**src/rtl/i2c_cmd_queue.sv**
```systemverilog
// Command FIFO in front of a byte-level I2C controller: issues one queued
// command at a time, supervises completion with a timeout and returns a response.
module i2c_cmd_queue #(
  parameter int DEPTH   = 4,
  parameter int TIMEOUT = 20000
) (
  input  logic                     clk,
  input  logic                     rst,
  input  logic                     cmd_valid,
  output logic                     cmd_ready,
  input  logic [6:0]               cmd_addr,
  input  logic                     cmd_rw,
  input  logic [7:0]               cmd_wdata,
  output logic                     new_dat,
  output logic [6:0]               addr,
  output logic                     r_w,
  output logic [7:0]               dat_in,
  input  logic [7:0]               dat_out,
  input  logic                     busy,
  input  logic                     ack_err,
  input  logic                     done,
  output logic                     rsp_valid,
  input  logic                     rsp_ready,
  output logic [7:0]               rsp_data,
  output logic                     rsp_err,
  output logic                     rsp_timeout,
  output logic [$clog2(DEPTH):0]   level
);

  localparam int PW = $clog2(DEPTH);
  localparam int CW = PW + 1;
  localparam int EW = 16;

  typedef enum logic [1:0] {
    IDLE      = 2'd0,
    ISSUE     = 2'd1,
    WAIT_DONE = 2'd2,
    RESP      = 2'd3
  } state_e;

  logic [EW-1:0] mem_q [DEPTH];
  logic [PW-1:0] wr_ptr_q, wr_ptr_d;
  logic [PW-1:0] rd_ptr_q, rd_ptr_d;
  logic [CW-1:0] count_q, count_d;
  state_e        state_q, state_d;
  logic          new_dat_q, new_dat_d;
  logic [6:0]    addr_q, addr_d;
  logic          r_w_q, r_w_d;
  logic [7:0]    dat_in_q, dat_in_d;
  logic          rsp_valid_q, rsp_valid_d;
  logic [7:0]    rsp_data_q, rsp_data_d;
  logic          rsp_err_q, rsp_err_d;
  logic          rsp_timeout_q, rsp_timeout_d;
  logic [31:0]   timer_q, timer_d;
  logic          sticky_q, sticky_d;
  logic          push_s, pop_s;
  logic [EW-1:0] head_s;

  // cmd_ready comes straight from the registered count, so a pop cannot free a slot early
  assign cmd_ready = (count_q != CW'(DEPTH));
  assign push_s    = cmd_valid && cmd_ready;
  assign pop_s     = (state_q == IDLE) && (count_q != {CW{1'b0}}) && !busy && !rsp_valid_q;
  assign head_s    = mem_q[rd_ptr_q];

  assign new_dat     = new_dat_q;
  assign addr        = addr_q;
  assign r_w         = r_w_q;
  assign dat_in      = dat_in_q;
  assign rsp_valid   = rsp_valid_q;
  assign rsp_data    = rsp_data_q;
  assign rsp_err     = rsp_err_q;
  assign rsp_timeout = rsp_timeout_q;
  assign level       = count_q;

  // FIFO storage, packed as {addr, rw, wdata}
  always_ff @(posedge clk) begin
    if (push_s) begin
      mem_q[wr_ptr_q] <= {cmd_addr, cmd_rw, cmd_wdata};
    end
  end

  // Next-state and output logic for the FIFO pointers and the issue FSM
  always_comb begin
    state_d       = state_q;
    wr_ptr_d      = wr_ptr_q;
    rd_ptr_d      = rd_ptr_q;
    count_d       = count_q;
    new_dat_d     = 1'b0;
    addr_d        = addr_q;
    r_w_d         = r_w_q;
    dat_in_d      = dat_in_q;
    rsp_valid_d   = rsp_valid_q;
    rsp_data_d    = rsp_data_q;
    rsp_err_d     = rsp_err_q;
    rsp_timeout_d = rsp_timeout_q;
    timer_d       = timer_q;
    sticky_d      = sticky_q;

    if (push_s) begin
      wr_ptr_d = wr_ptr_q + PW'(1);
    end else begin
      wr_ptr_d = wr_ptr_q;
    end

    case ({push_s, pop_s})
      2'b10:   count_d = count_q + CW'(1);
      2'b01:   count_d = count_q - CW'(1);
      default: count_d = count_q;
    endcase

    case (state_q)
      IDLE: begin
        if (pop_s) begin
          rd_ptr_d  = rd_ptr_q + PW'(1);
          addr_d    = head_s[15:9];
          r_w_d     = head_s[8];
          dat_in_d  = head_s[7:0];
          new_dat_d = 1'b1;
          state_d   = ISSUE;
        end else begin
          state_d = IDLE;
        end
      end
      ISSUE: begin
        timer_d  = 32'd0;
        sticky_d = 1'b0;
        state_d  = WAIT_DONE;
      end
      WAIT_DONE: begin
        sticky_d = sticky_q | ack_err;
        // done is checked first so it wins over a coinciding timeout
        if (done) begin
          rsp_data_d    = r_w_q ? dat_out : 8'h00;
          rsp_err_d     = sticky_q | ack_err;
          rsp_timeout_d = 1'b0;
          rsp_valid_d   = 1'b1;
          state_d       = RESP;
        end else if (timer_q == 32'(TIMEOUT - 1)) begin
          rsp_data_d    = 8'h00;
          rsp_err_d     = 1'b1;
          rsp_timeout_d = 1'b1;
          rsp_valid_d   = 1'b1;
          state_d       = RESP;
        end else begin
          timer_d = timer_q + 32'd1;
          state_d = WAIT_DONE;
        end
      end
      RESP: begin
        if (rsp_valid_q && rsp_ready) begin
          rsp_valid_d = 1'b0;
          state_d     = RESP;
        end else if (!rsp_valid_q && !done) begin
          state_d = IDLE;
        end else begin
          state_d = RESP;
        end
      end
      default: begin
        state_d = IDLE;
      end
    endcase
  end

  // State register with synchronous active-low reset
  always_ff @(posedge clk) begin
    if (!rst) begin
      state_q       <= IDLE;
      wr_ptr_q      <= {PW{1'b0}};
      rd_ptr_q      <= {PW{1'b0}};
      count_q       <= {CW{1'b0}};
      new_dat_q     <= 1'b0;
      addr_q        <= 7'h00;
      r_w_q         <= 1'b0;
      dat_in_q      <= 8'h00;
      rsp_valid_q   <= 1'b0;
      rsp_data_q    <= 8'h00;
      rsp_err_q     <= 1'b0;
      rsp_timeout_q <= 1'b0;
      timer_q       <= 32'd0;
      sticky_q      <= 1'b0;
    end else begin
      state_q       <= state_d;
      wr_ptr_q      <= wr_ptr_d;
      rd_ptr_q      <= rd_ptr_d;
      count_q       <= count_d;
      new_dat_q     <= new_dat_d;
      addr_q        <= addr_d;
      r_w_q         <= r_w_d;
      dat_in_q      <= dat_in_d;
      rsp_valid_q   <= rsp_valid_d;
      rsp_data_q    <= rsp_data_d;
      rsp_err_q     <= rsp_err_d;
      rsp_timeout_q <= rsp_timeout_d;
      timer_q       <= timer_d;
      sticky_q      <= sticky_d;
    end
  end

endmodule

```
**config.mk**
```make
export PLATFORM = ihp-sg13g2
export DESIGN_NAME = i2c_cmd_queue
export DESIGN_NICKNAME = d
export VERILOG_FILES = /design/src/rtl/i2c_cmd_queue.sv
export SDC_FILE = /design/constraint.sdc
export NUM_CORES = 1
export LEC_CHECK = 0
export ABC_AREA = 1
export BUFFER_PORTS_ARGS = -buffer_cell sg13g2_buf_2
export CORE_MARGIN = 24
export CORE_UTILIZATION = 25
export CTS_CLUSTER_DIAMETER = 30
export DETAILED_ROUTE_END_ITERATION = 12
export GPL_TIMING_DRIVEN = 0
export SYNTH_ARGS = -nofsm -noshare
export SYNTH_HDL_FRONTEND = slang
export SYNTH_SLANG_ARGS = --single-unit
```
**constraint.sdc**
```tcl
create_clock -name clk -period 3.6 [get_ports clk]
set_input_delay 0.36 -clock clk [delete_from_list [all_inputs] [get_ports clk]]
set_output_delay 0.36 -clock clk [all_outputs]
set_load 0.05 [all_outputs]
```
==> results.py, run 1 <==
metrics = {
    "yosys": {
        "synth.avg_cell_area_um2": 16.0,
        "synth.area.top_cells": "dfrbpq_1 (57%), nand2_1 (7.3%), o21ai_1 (7.3%)",
        "ys_seq_elements": 134,
        "synth_seq_area_share_pct": 57.1,
        "synth_area_um2": 11500,
        "synth_warnings": 1,
        "synth.distinct_cells": 25,
        "synth_area_leader_cell": "dfrbpq_1",
        "synthCells": 717,
        "synth_top_area_share_pct": 57.1,
    },
    "setup_path": {
        "crit_arrival_ps": 2520,
        "worstPathRequired_ps": 3840,
        "crit_type": "reg2reg",
        "rr_startpoint": "timer_q[0]",
        "crit_cells": 13,
        "crit_path_max_incr_delay_ps": 270,
        "end_kind": "flop",
        "critical-path-top-delay-family": "simple AND/OR/NAND/NOR gates",
        "cp_slowest_cell": "nand4_1",
        "reg2reg_depth": 13,
        "crit_path_frequent_cell": "nor2_2",
        "worst-path-buf-inv": 0,
        "crit_start": "timer_q[0]",
        "path_max_fanout": 6,
        "path_cells": "nand2_2, nor2_2, nand2_2, nor2_2, nand4_1, nor3_2, nand4_1, nor3_2, nand3_1, nor2b_2, nand3_1, nor2b_1, nor2_2",
        "cp-start-kind": "flop",
    },
    "hold_path": {
        "hold_class": "in2reg",
        "whs_path_depth": 3,
        "worstHoldStart": "dat_out[1]",
    },
    "detailed_routing": {
        "drt_first_iter_violations": 197,
        "vias": 5409,
        "ant_nets": 0,
        "drcViolationCount": 0,
        "via_per_inst": 5.39,
        "drtPass1Iterations": 5,
        "wirelength_um": 25000,
        "wl_per_cell_um": 24.9,
    },
    "power": {
        "p_int_mw": 4.28,
        "pwr-share-seq_pct": 48.3,
        "p_switching_mw": 1.37,
        "p_comb_share_pct": 18.5,
        "power_density_nw_per_um2": 381,
        "leakage_nw": 1980,
        "swShare_pct": 24.2,
        "power.share.clock_pct": 33.2,
        "peakVddDrop_v": 0.00442,
    },
    "grt": {
        "metal2_usage_pct": 12.7,
        "grt-busiest-layer": "Metal2",
        "use_metal3_pct": 7.41,
        "grt_pass1_vias": 5518,
        "grtUsagemetal4_pct": 0,
        "antenna_found_initial": 0,
        "grt_usage_pct": 4.88,
        "grt_max_degree": 17,
        "grt_pass1_wl_um": 37700,
        "overflow": 0,
    },
    "sta": {
        "period_minus_slack_ps": 2280,
        "drv_slew": 0,
        "finalHoldWorstSlack_ps": 184,
        "tightest_slew_ps": 304,
        "timing.final.crit_share_pct": 63.2,
        "finalHoldViolations": 0,
        "setup_viol": 0,
        "relSlewSlack_pct": 87.9,
        "rsz0062_at_grt": "no",
        "max_clock_freq_ghz": 0.439,
        "clock_skew_ps": 19.1,
        "drv_fanout": 1,
        "fin_tns_setup_ps": 0,
    },
    "clocking": {
        "h-tree-depth": 5,
        "cts_tree": "done",
        "postCtsSetupRepairBufs": 0,
        "cts-root-buf": "buf_8",
        "path_clk_slew_ps": 20,
        "cts_buffers": 49,
        "clockBufferDepth": 3,
        "clock_sinks": 134,
        "cts_hold_buf": 0,
        "insertion_delay_ps": 380,
        "postCtsResizedCells": 0,
    },
    "run_status": {
        "status": "finished, violations left",
        "violations": "fanout limit",
    },
    "die": {
        "die-area_um2": 68900,
        "rows": 56,
        "n_tap_cell": 0,
        "start_util_pct": 25.4,
        "die_w_um": 262,
        "die_y_um": 262,
        "core-area_um2": 45300,
        "ios": 63,
    },
    "place": {
        "place_congestion": 0.477,
        "dp_hpwl_um": 19300,
        "dp_cells": 948,
        "placed_area_um2": 13300,
        "portBuffers": 61,
    },
    "final_layout": {
        "nNetsFinal": 1030,
        "syn_to_final_growth_pct": 28.9,
        "layout_common_cells": "dfrbpq_1 (134), tiehi (134), nand2_1 (116)",
        "drive_gt1_share_pct": 12.5,
        "stdcell_count": 1003,
        "diodes": 0,
        "final_area_um2": 14800,
    },
    "job": {
        "maxCapViolations": 0,
    },
}
[registers in the layout (all words and copies together), names as in the netlist]
name	flops
r_w	1
level	3
rsp_timeout	1
timer_q	32
mem_q	64
state_q	2
sticky_q	1
dat_in	8
rd_ptr_q	2
rsp_err	1
wr_ptr_q	2
rsp_data	8
new_dat	1
rsp_valid	1
addr	7
[power by group through the flow]
stage | combinational (mW) | sequential, mW | clock [mW]
3_3_place_gp | 1.01 | 2.73 | 0
6_report | 1.05 | 2.73 | 1.87
4_1_cts | 1.07 | 2.73 | 1.90
3_5_place_dp | 1.06 | 2.74 | 0
2_1_floorplan | 0.551 | 2.87 | 0
5_1_grt | 1.17 | 2.76 | 1.98
[worst paths after layout]
check / to / slack (ps)
hold / removal: rsp_data[1] / 180
hold reg to reg: mem_q[3][0] / 280
setup reg to reg: timer_q[31] / 1320
setup / recovery: timer_q[31] / 1320
[synthesized netlist by cell type]
library cell and number:
mux2_1 16, nand3_1 11, nand4_1 10, tiehi 1
nand2_1 116, nor2b_1 7, nand2b_2 1, nor2_2 5
nor2_1 51, nor3_1 25, a21oi_1 59, nor3_2 2
nand2_2 6, o21ai_1 92, nor4_1 5, dfrbpq_1 134
nor2b_2 1, xor2_1 1, buf_1 40, a221oi_1 9
a22oi_1 20, xnor2_1 1, inv_1 83, nand2b_1 18
and3_1 3
[metal layers]
metal	part of all wire [%]	wire, um	vias to the layer above
Metal4	2.4	600	2
Metal3	41	10300	100
Metal2	56	14000	2368
Metal1	-	-	2939
Metal5	0.076	19	-
[layout make-up]
class / instances / area (um^2)
inverter: 83 / 452
sequential: 134 / 6560
clock inverter: 6 / 32.7
fill: 2969 / 30500
clock buffer: 49 / 1500
multi-input combinational: 459 / 4180
tie: 134 / 973
timing repair buffer: 98 / 822
buffer: 40 / 290
[logic make-up (layout without fill, tap and decap cells)]
family / Yosys count / count (layout) / synth area share (%)
compound gates: 180 / 180 / 14.9
xor+xnor: 2 / 2 / 0.253
buf+inv: 123 / 276 / 6.45
flops: 134 / 134 / 57.1
mux: 16 / 16 / 2.53
other cells: 1 / 134 / 0.0631
simple gates: 261 / 261 / 18.7
[per-stage QoR]
step / power [mW] / util [%] / setup slack (ps)
after floorplan: 3.42 / - / 1790
after global placement: 3.74 / 28.7 / 1390
after detailed placement: 3.80 / 29.3 / 1330
after CTS: 5.69 / 32.7 / 1300
after global routing: 5.92 / 32.7 / 1070
final: 5.65 / 32.7 / 1320
[worst reg2reg max path, stage delays in order, from the launching register on]
cell	delay [ps]
dfrbpq_1	240
nand2_2	70
nor2_2	80
nand2_2	70
nor2_2	90
nand4_1	270
nor3_2	200
nand4_1	260
nor3_2	210
nand3_1	230
nor2b_2	110
nand3_1	160
nor2b_1	110
nor2_2	50
(Power assumes the default switching activity.)
==> run 2, diff against run 1 <==
Settings changed: ABC_AREA 1 to 0.
Clock period 3.6 ns to 2.2 ns, I/O delays scaled along.
==> run 2 against run 1 <==
The flow still finishes with violations (fanout limit); flip-flop and latch count did not move; routed wire length is 4.2% lower; sequential share of layout area down 0.26 points; via count down 12%; hold slack got worse by 160 ps; core utilization about the same; register-to-register slack worse by 1100 ps; clock skew shrank 11 ps; critical path depth fell by 1; first-iteration DRC count down 12%; maximum frequency is 16% higher; largest power group unchanged.
==> results.py, run 2 <==
metrics = {
    "clocking": {
        "cts_buffers": 49,
        "cts_tree": "done",
        "clockBufferDepth": 3,
        "h-tree-depth": 5,
        "path_clk_slew_ps": 30,
        "clock_sinks": 134,
        "postCtsSetupRepairBufs": 0,
        "insertion_delay_ps": 370,
        "cts-root-buf": "buf_8",
    },
    "final_layout": {
        "largest_register_ffs": 64,
        "top_regs": "mem_q x64, timer_q x32",
        "nFillCells": 2931,
        "layout_common_cells": "dfrbpq_1 (134), tiehi (134), buf_2 (78)",
        "nNetsFinal": 873,
        "syn_to_final_growth_pct": 28.1,
        "drive_gt1_share_pct": 16.7,
        "top_register": "mem_q",
        "stdcell_count": 846,
        "diodes": 0,
    },
    "sta": {
        "tightest_slew_ps": 401,
        "relSlewSlack_pct": 84.0,
        "finalHoldWorstSlack_ps": 26.8,
        "finalHoldViolations": 0,
        "setup_viol": 0,
        "rsz0062_at_grt": "no",
        "clock_skew_ps": 7.77,
        "timing.final.crit_share_pct": 89.5,
        "drv_slew": 0,
        "period_minus_slack_ps": 1970,
        "fin_tns_setup_ps": 0,
        "drv_fanout": 1,
        "max_clock_freq_ghz": 0.508,
    },
    "yosys": {
        "synth.area.top_cells": "dfrbpq_1 (56%), mux2_1 (11%), mux4_1 (5.2%)",
        "synth.distinct_cells": 34,
        "synth_seq_area_share_pct": 56.4,
        "synthMuxAreaShare_pct": 16.3,
        "yosys-top-cells-count": "dfrbpq_1 (134), mux2_1 (71), nand2_1 (65)",
        "synth_flop_cell": "dfrbpq_1",
        "synth.avg_cell_area_um2": 20.4,
        "synth-compound-area-share_pct": 5.72,
        "ys_seq_elements": 134,
        "synth_warnings": 1,
        "synth_top_area_share_pct": 56.4,
        "yosys.area_share.xor_xnor_pct": 2.24,
        "synth_area_um2": 11600,
        "synth_area_leader_cell": "dfrbpq_1",
        "synth_most_common_cell": "dfrbpq_1",
        "synthCells": 570,
        "synth_comb_area_leader": "multiplexers",
        "synthSimpleGateAreaFrac_pct": 15.1,
    },
    "detailed_routing": {
        "ant_nets": 0,
        "wirelength_um": 23900,
        "via_per_inst": 5.61,
        "wl_per_cell_um": 28.3,
        "drcViolationCount": 0,
        "drtPass1Iterations": 4,
        "vias": 4742,
        "drt_first_iter_violations": 174,
    },
    "setup_path": {
        "crit_arrival_ps": 2210,
        "path_cells": "buf_2, nor4_1, nand3_1, nor4_1, buf_2, buf_1, nor2_2, buf_1, buf_2, buf_1, a22oi_1, o21ai_1",
        "worstPathRequired_ps": 2440,
        "path_max_fanout": 8,
        "end_kind": "flop",
        "crit_path_max_incr_delay_ps": 250,
        "cp_slowest_cell": "nor4_1",
        "crit_type": "reg2reg",
        "cp-start-kind": "flop",
    },
    "power": {
        "leakage_nw": 2010,
        "power_density_nw_per_um2": 554,
        "peakVddDrop_v": 0.00508,
        "finalPower_mw": 8.26,
    },
    "hold_path": {
        "hold_class": "in2reg",
    },
    "place": {
        "place_congestion": 0.481,
        "dp_cells": 789,
        "portBuffers": 61,
        "dp_hpwl_um": 18100,
    },
    "grt": {
        "grt_max_degree": 17,
        "grt_pass1_wl_um": 36300,
        "overflow": 0,
        "antenna_found_initial": 0,
        "grt_usage_pct": 4.65,
        "grt_pass1_vias": 5107,
    },
    "run_status": {
        "violations": "fanout limit",
        "status": "finished, violations left",
    },
    "die": {
        "ios": 63,
        "start_util_pct": 25.5,
        "die_y_um": 264,
        "die-area_um2": 69600,
        "die_w_um": 264,
        "rows": 56,
        "n_tap_cell": 0,
        "core-area_um2": 45600,
    },
    "job": {
        "maxCapViolations": 0,
    },
}
## run 2: changes by cell type in the layout (fill, tap and decap cells not counted), moves of 12 or more
cell / delta
o21ai_1: -62
buf_2: +17
a21oi_1: -34
nor2_1: -22
nand2b_1: -12
mux2_1: +55
nand2_1: -51
buf_1: -31
xnor2_1: +16
inv_1: -63
mux4_1: +16
a22oi_1: -12
## run 2: cell type report
type	instances	area [um^2]	area share [%]
Tie cell	134	973	6.52
Clock buffer	49	1500	10.1
Sequential cell	134	6560	44.0
Clock inverter	6	32.7	0.219
Multi-Input combinational cell	372	4580	30.7
Inverter	20	109	0.730
Timing Repair Buffer	88	767	5.15
Buffer	43	379	2.54
## run 2: worst max-delay path: cells and delay by family, from the launching register on
kind,cells,cell delay [ps]
buf+inv,6,840
simple gates,4,650
compound gates,2,200
flops,1,160
## run 2: routing by layer
metal	track usage, %	vias up	routed length, um	share of wire [%]
Metal5	0	-	0	0
Metal2	11.5	2150	13400	56
Metal3	7.46	52	10300	43
Metal4	0	0	311	1.3
Metal1	-	2540	-	-
## run 2: power by group
group          switching (mW)  internal (mW)  total [mW]
sequential              0.144           3.86        4.00
clock                   0.908           2.16        3.07
combinational           0.629          0.560        1.19
## run 2: path summary, 6_finish.rpt
check                            startpoint          end  slack [ps]  depth (start not counted)
worst min-delay path             dat_out[7]  rsp_data[7]          30                          3
worst max-delay path            timer_q[19]  timer_q[28]         230                         12
worst min register to register  rsp_data[3]  rsp_data[3]         290                          2
worst max register to register  timer_q[19]  timer_q[28]         230                         12
## run 2: metrics by stage
stage	cell area [um^2]	setup slack (ps)	utilization (%)
5_1_grt	14900	72.0	32.7
6_report	14900	232	32.7
4_1_cts	14900	231	32.7
3_3_place_gp	13200	569	28.8
2_1_floorplan	12600	725	-
3_5_place_dp	13300	247	29.2
## run 2: timing repair
item / 4_1_cts / 5_1_grt
hold buffers: 2 / 0
gates resized for setup: 0 / 0
endpoints found under the hold margin: 2 / 0
## run 2: cells by family after synthesis
group,count (synthesis)
and+or+nand+nor,198
muxes,87
DFF,134
xor gates and xnor gates,18
buffers and inverters,63
other,1
AOI/OAI and AO/OA,69
==> run 3, diff against run 2 <==
Settings changed: CORE_ASPECT_RATIO set to 0.75.
==> run 3 against run 2 <==
The run still ends with fanout limit unresolved; maximum frequency fell by 1.4%; cell count rose by 0.12%; critical endpoint is now timer_q[24]; flip-flop and latch count did not move; worst setup slack got worse by 29 ps; highest routed layer unchanged; power fell by 0.38%; die area rose by 0.31%; hold slack improved by 5.7 ps.
==> results.py, run 3 (synthesized netlist as in run 2, its figures left out) <==
metrics = {
    "run_status": {
        "status": "finished, violations left",
        "violations": "fanout limit",
    },
    "place": {
        "portBuffers": 61,
        "dp_slack_ps": 238,
        "placed_area_um2": 13300,
        "dp_hpwl_um": 17800,
        "place_congestion": 0.483,
    },
    "sta": {
        "clock_skew_ps": 7.69,
        "relSlewSlack_pct": 82.4,
        "drv_slew": 0,
        "finalHoldWorstSlack_ps": 32.6,
        "fin_tns_setup_ps": 0,
        "period_minus_slack_ps": 2000,
        "finalHoldViolations": 0,
        "setup_viol": 0,
        "setup_ws_ps": 203,
        "max_clock_freq_ghz": 0.501,
        "tightest_slew_ps": 441,
        "timing.final.crit_share_pct": 90.8,
        "rsz0062_at_grt": "no",
        "drv_fanout": 1,
    },
    "clocking": {
        "clock_sinks": 134,
        "cts-root-buf": "buf_8",
        "cts_hold_buf": 3,
        "h-tree-depth": 5,
        "cts_buffers": 49,
        "postCtsResizedCells": 0,
        "path_clk_slew_ps": 20,
        "cts_tree": "done",
        "clockBufferDepth": 3,
        "postCtsSetupRepairBufs": 0,
        "insertion_delay_ps": 360,
    },
    "power": {
        "p_comb_share_pct": 14.4,
        "p_int_mw": 6.58,
        "power.share.clock_pct": 37.1,
        "power_density_nw_per_um2": 552,
        "peakVddDrop_v": 0.0155,
        "leakage_nw": 1980,
        "p_switching_mw": 1.65,
        "swShare_pct": 20.0,
        "pwr-share-seq_pct": 48.6,
    },
    "die": {
        "die_y_um": 235,
        "rows": 48,
        "start_util_pct": 25.8,
        "core-area_um2": 45200,
        "die_w_um": 297,
        "ios": 63,
        "die-area_um2": 69800,
        "n_tap_cell": 0,
    },
    "hold_path": {
        "whs_path_depth": 3,
        "min_to": "rsp_data[6]",
        "worstHoldStart": "dat_out[6]",
        "hold_class": "in2reg",
    },
    "final_layout": {
        "drive_gt1_share_pct": 16.6,
        "top_regs": "mem_q x64, timer_q x32",
        "largest_register_ffs": 64,
        "final_core_util_pct": 33.0,
        "syn_to_final_growth_pct": 28.2,
        "nFillCells": 2909,
        "diodes": 0,
        "nNetsFinal": 874,
        "layout_common_cells": "dfrbpq_1 (134), tiehi (134), buf_2 (78)",
        "final_area_um2": 14900,
        "top_register": "mem_q",
    },
    "grt": {
        "grt_pass1_vias": 5006,
        "overflow": 0,
        "use_metal3_pct": 7.61,
        "metal2_usage_pct": 10.5,
        "grtUsagemetal4_pct": 0,
        "grt_pass1_wl_um": 35400,
        "grt_max_degree": 17,
        "antenna_found_initial": 0,
        "grt_usage_pct": 4.45,
        "grt-busiest-layer": "Metal2",
    },
    "setup_path": {
        "crit_arrival_ps": 2240,
        "crit_start": "timer_q[17]",
        "worstPathRequired_ps": 2440,
        "reg2reg_slack_ps": 200,
        "reg2reg_to": "timer_q[24]",
        "end_kind": "flop",
        "path_max_fanout": 8,
        "cp-start-kind": "flop",
        "rr_startpoint": "timer_q[17]",
        "crit_type": "reg2reg",
        "reg2reg_depth": 11,
    },
    "detailed_routing": {
        "wl_per_cell_um": 27.4,
        "vias": 4611,
        "wirelength_um": 23200,
        "drcViolationCount": 0,
        "via_per_inst": 5.44,
        "ant_nets": 0,
        "drt_first_iter_violations": 185,
        "drtPass1Iterations": 4,
    },
    "job": {
        "maxCapViolations": 0,
    },
}
run 3: power groups by stage:
stage / clock, mW / sequential, mW / combinational, mW
finish: 3.05 / 4.00 / 1.18
global route: 3.23 / 4.04 / 1.30
CTS: 3.11 / 4.00 / 1.21
detailed placement: 0 / 4.03 / 1.20
global placement: 0 / 4.02 / 1.15
floorplan: 0 / 4.13 / 0.727
run 3: critical path, cell delays in order, from the launching register on:
cell and delay, ps:
dfrbpq_1 210, nor4_1 200, nand4_1 220, nor4_1 180, buf_2 130, buf_1 180, nor2_2 100, buf_1 160
buf_2 120, buf_1 160, a22oi_1 130, o21ai_1 70
run 3: metrics by stage:
| stage | instances | total power [mW] |
|---|---|---|
| after floorplan | 703 | 4.86 |
| after global placement | 764 | 5.17 |
| after detailed placement | 789 | 5.23 |
| after CTS | 847 | 8.32 |
| after global routing | 847 | 8.56 |
| final | 847 | 8.23 |
run 3: layout make-up:
type                    instances  area, um^2  area share [%]
clock buffers                  49        1500            10.1
clock inverters                 6        32.7           0.219
tie cells                     134         973            6.52
inverters                      20         109           0.729
repair buffers                 89         784            5.25
plain buffers                  43         379            2.54
multi-input cells             372        4580            30.7
flip-flops and latches        134        6560            44.0
run 3: metal layers:
metal | wire length, um | vias to the layer above
Metal4 | 82 | 0
Metal1 | - | 2541
Metal5 | 0 | -
Metal3 | 10800 | 21
Metal2 | 12400 | 2049
run 3: how the worst max path moves through the flow:
stage	endpoint	depth (start not counted)
2_1_floorplan	mem_q[0][10]	8
3_3_place_gp	mem_q[0][7]	8
3_5_place_dp	timer_q[24]	11
4_1_cts	timer_q[28]	12
5_1_grt	timer_q[28]	12
6_report	timer_q[24]	11
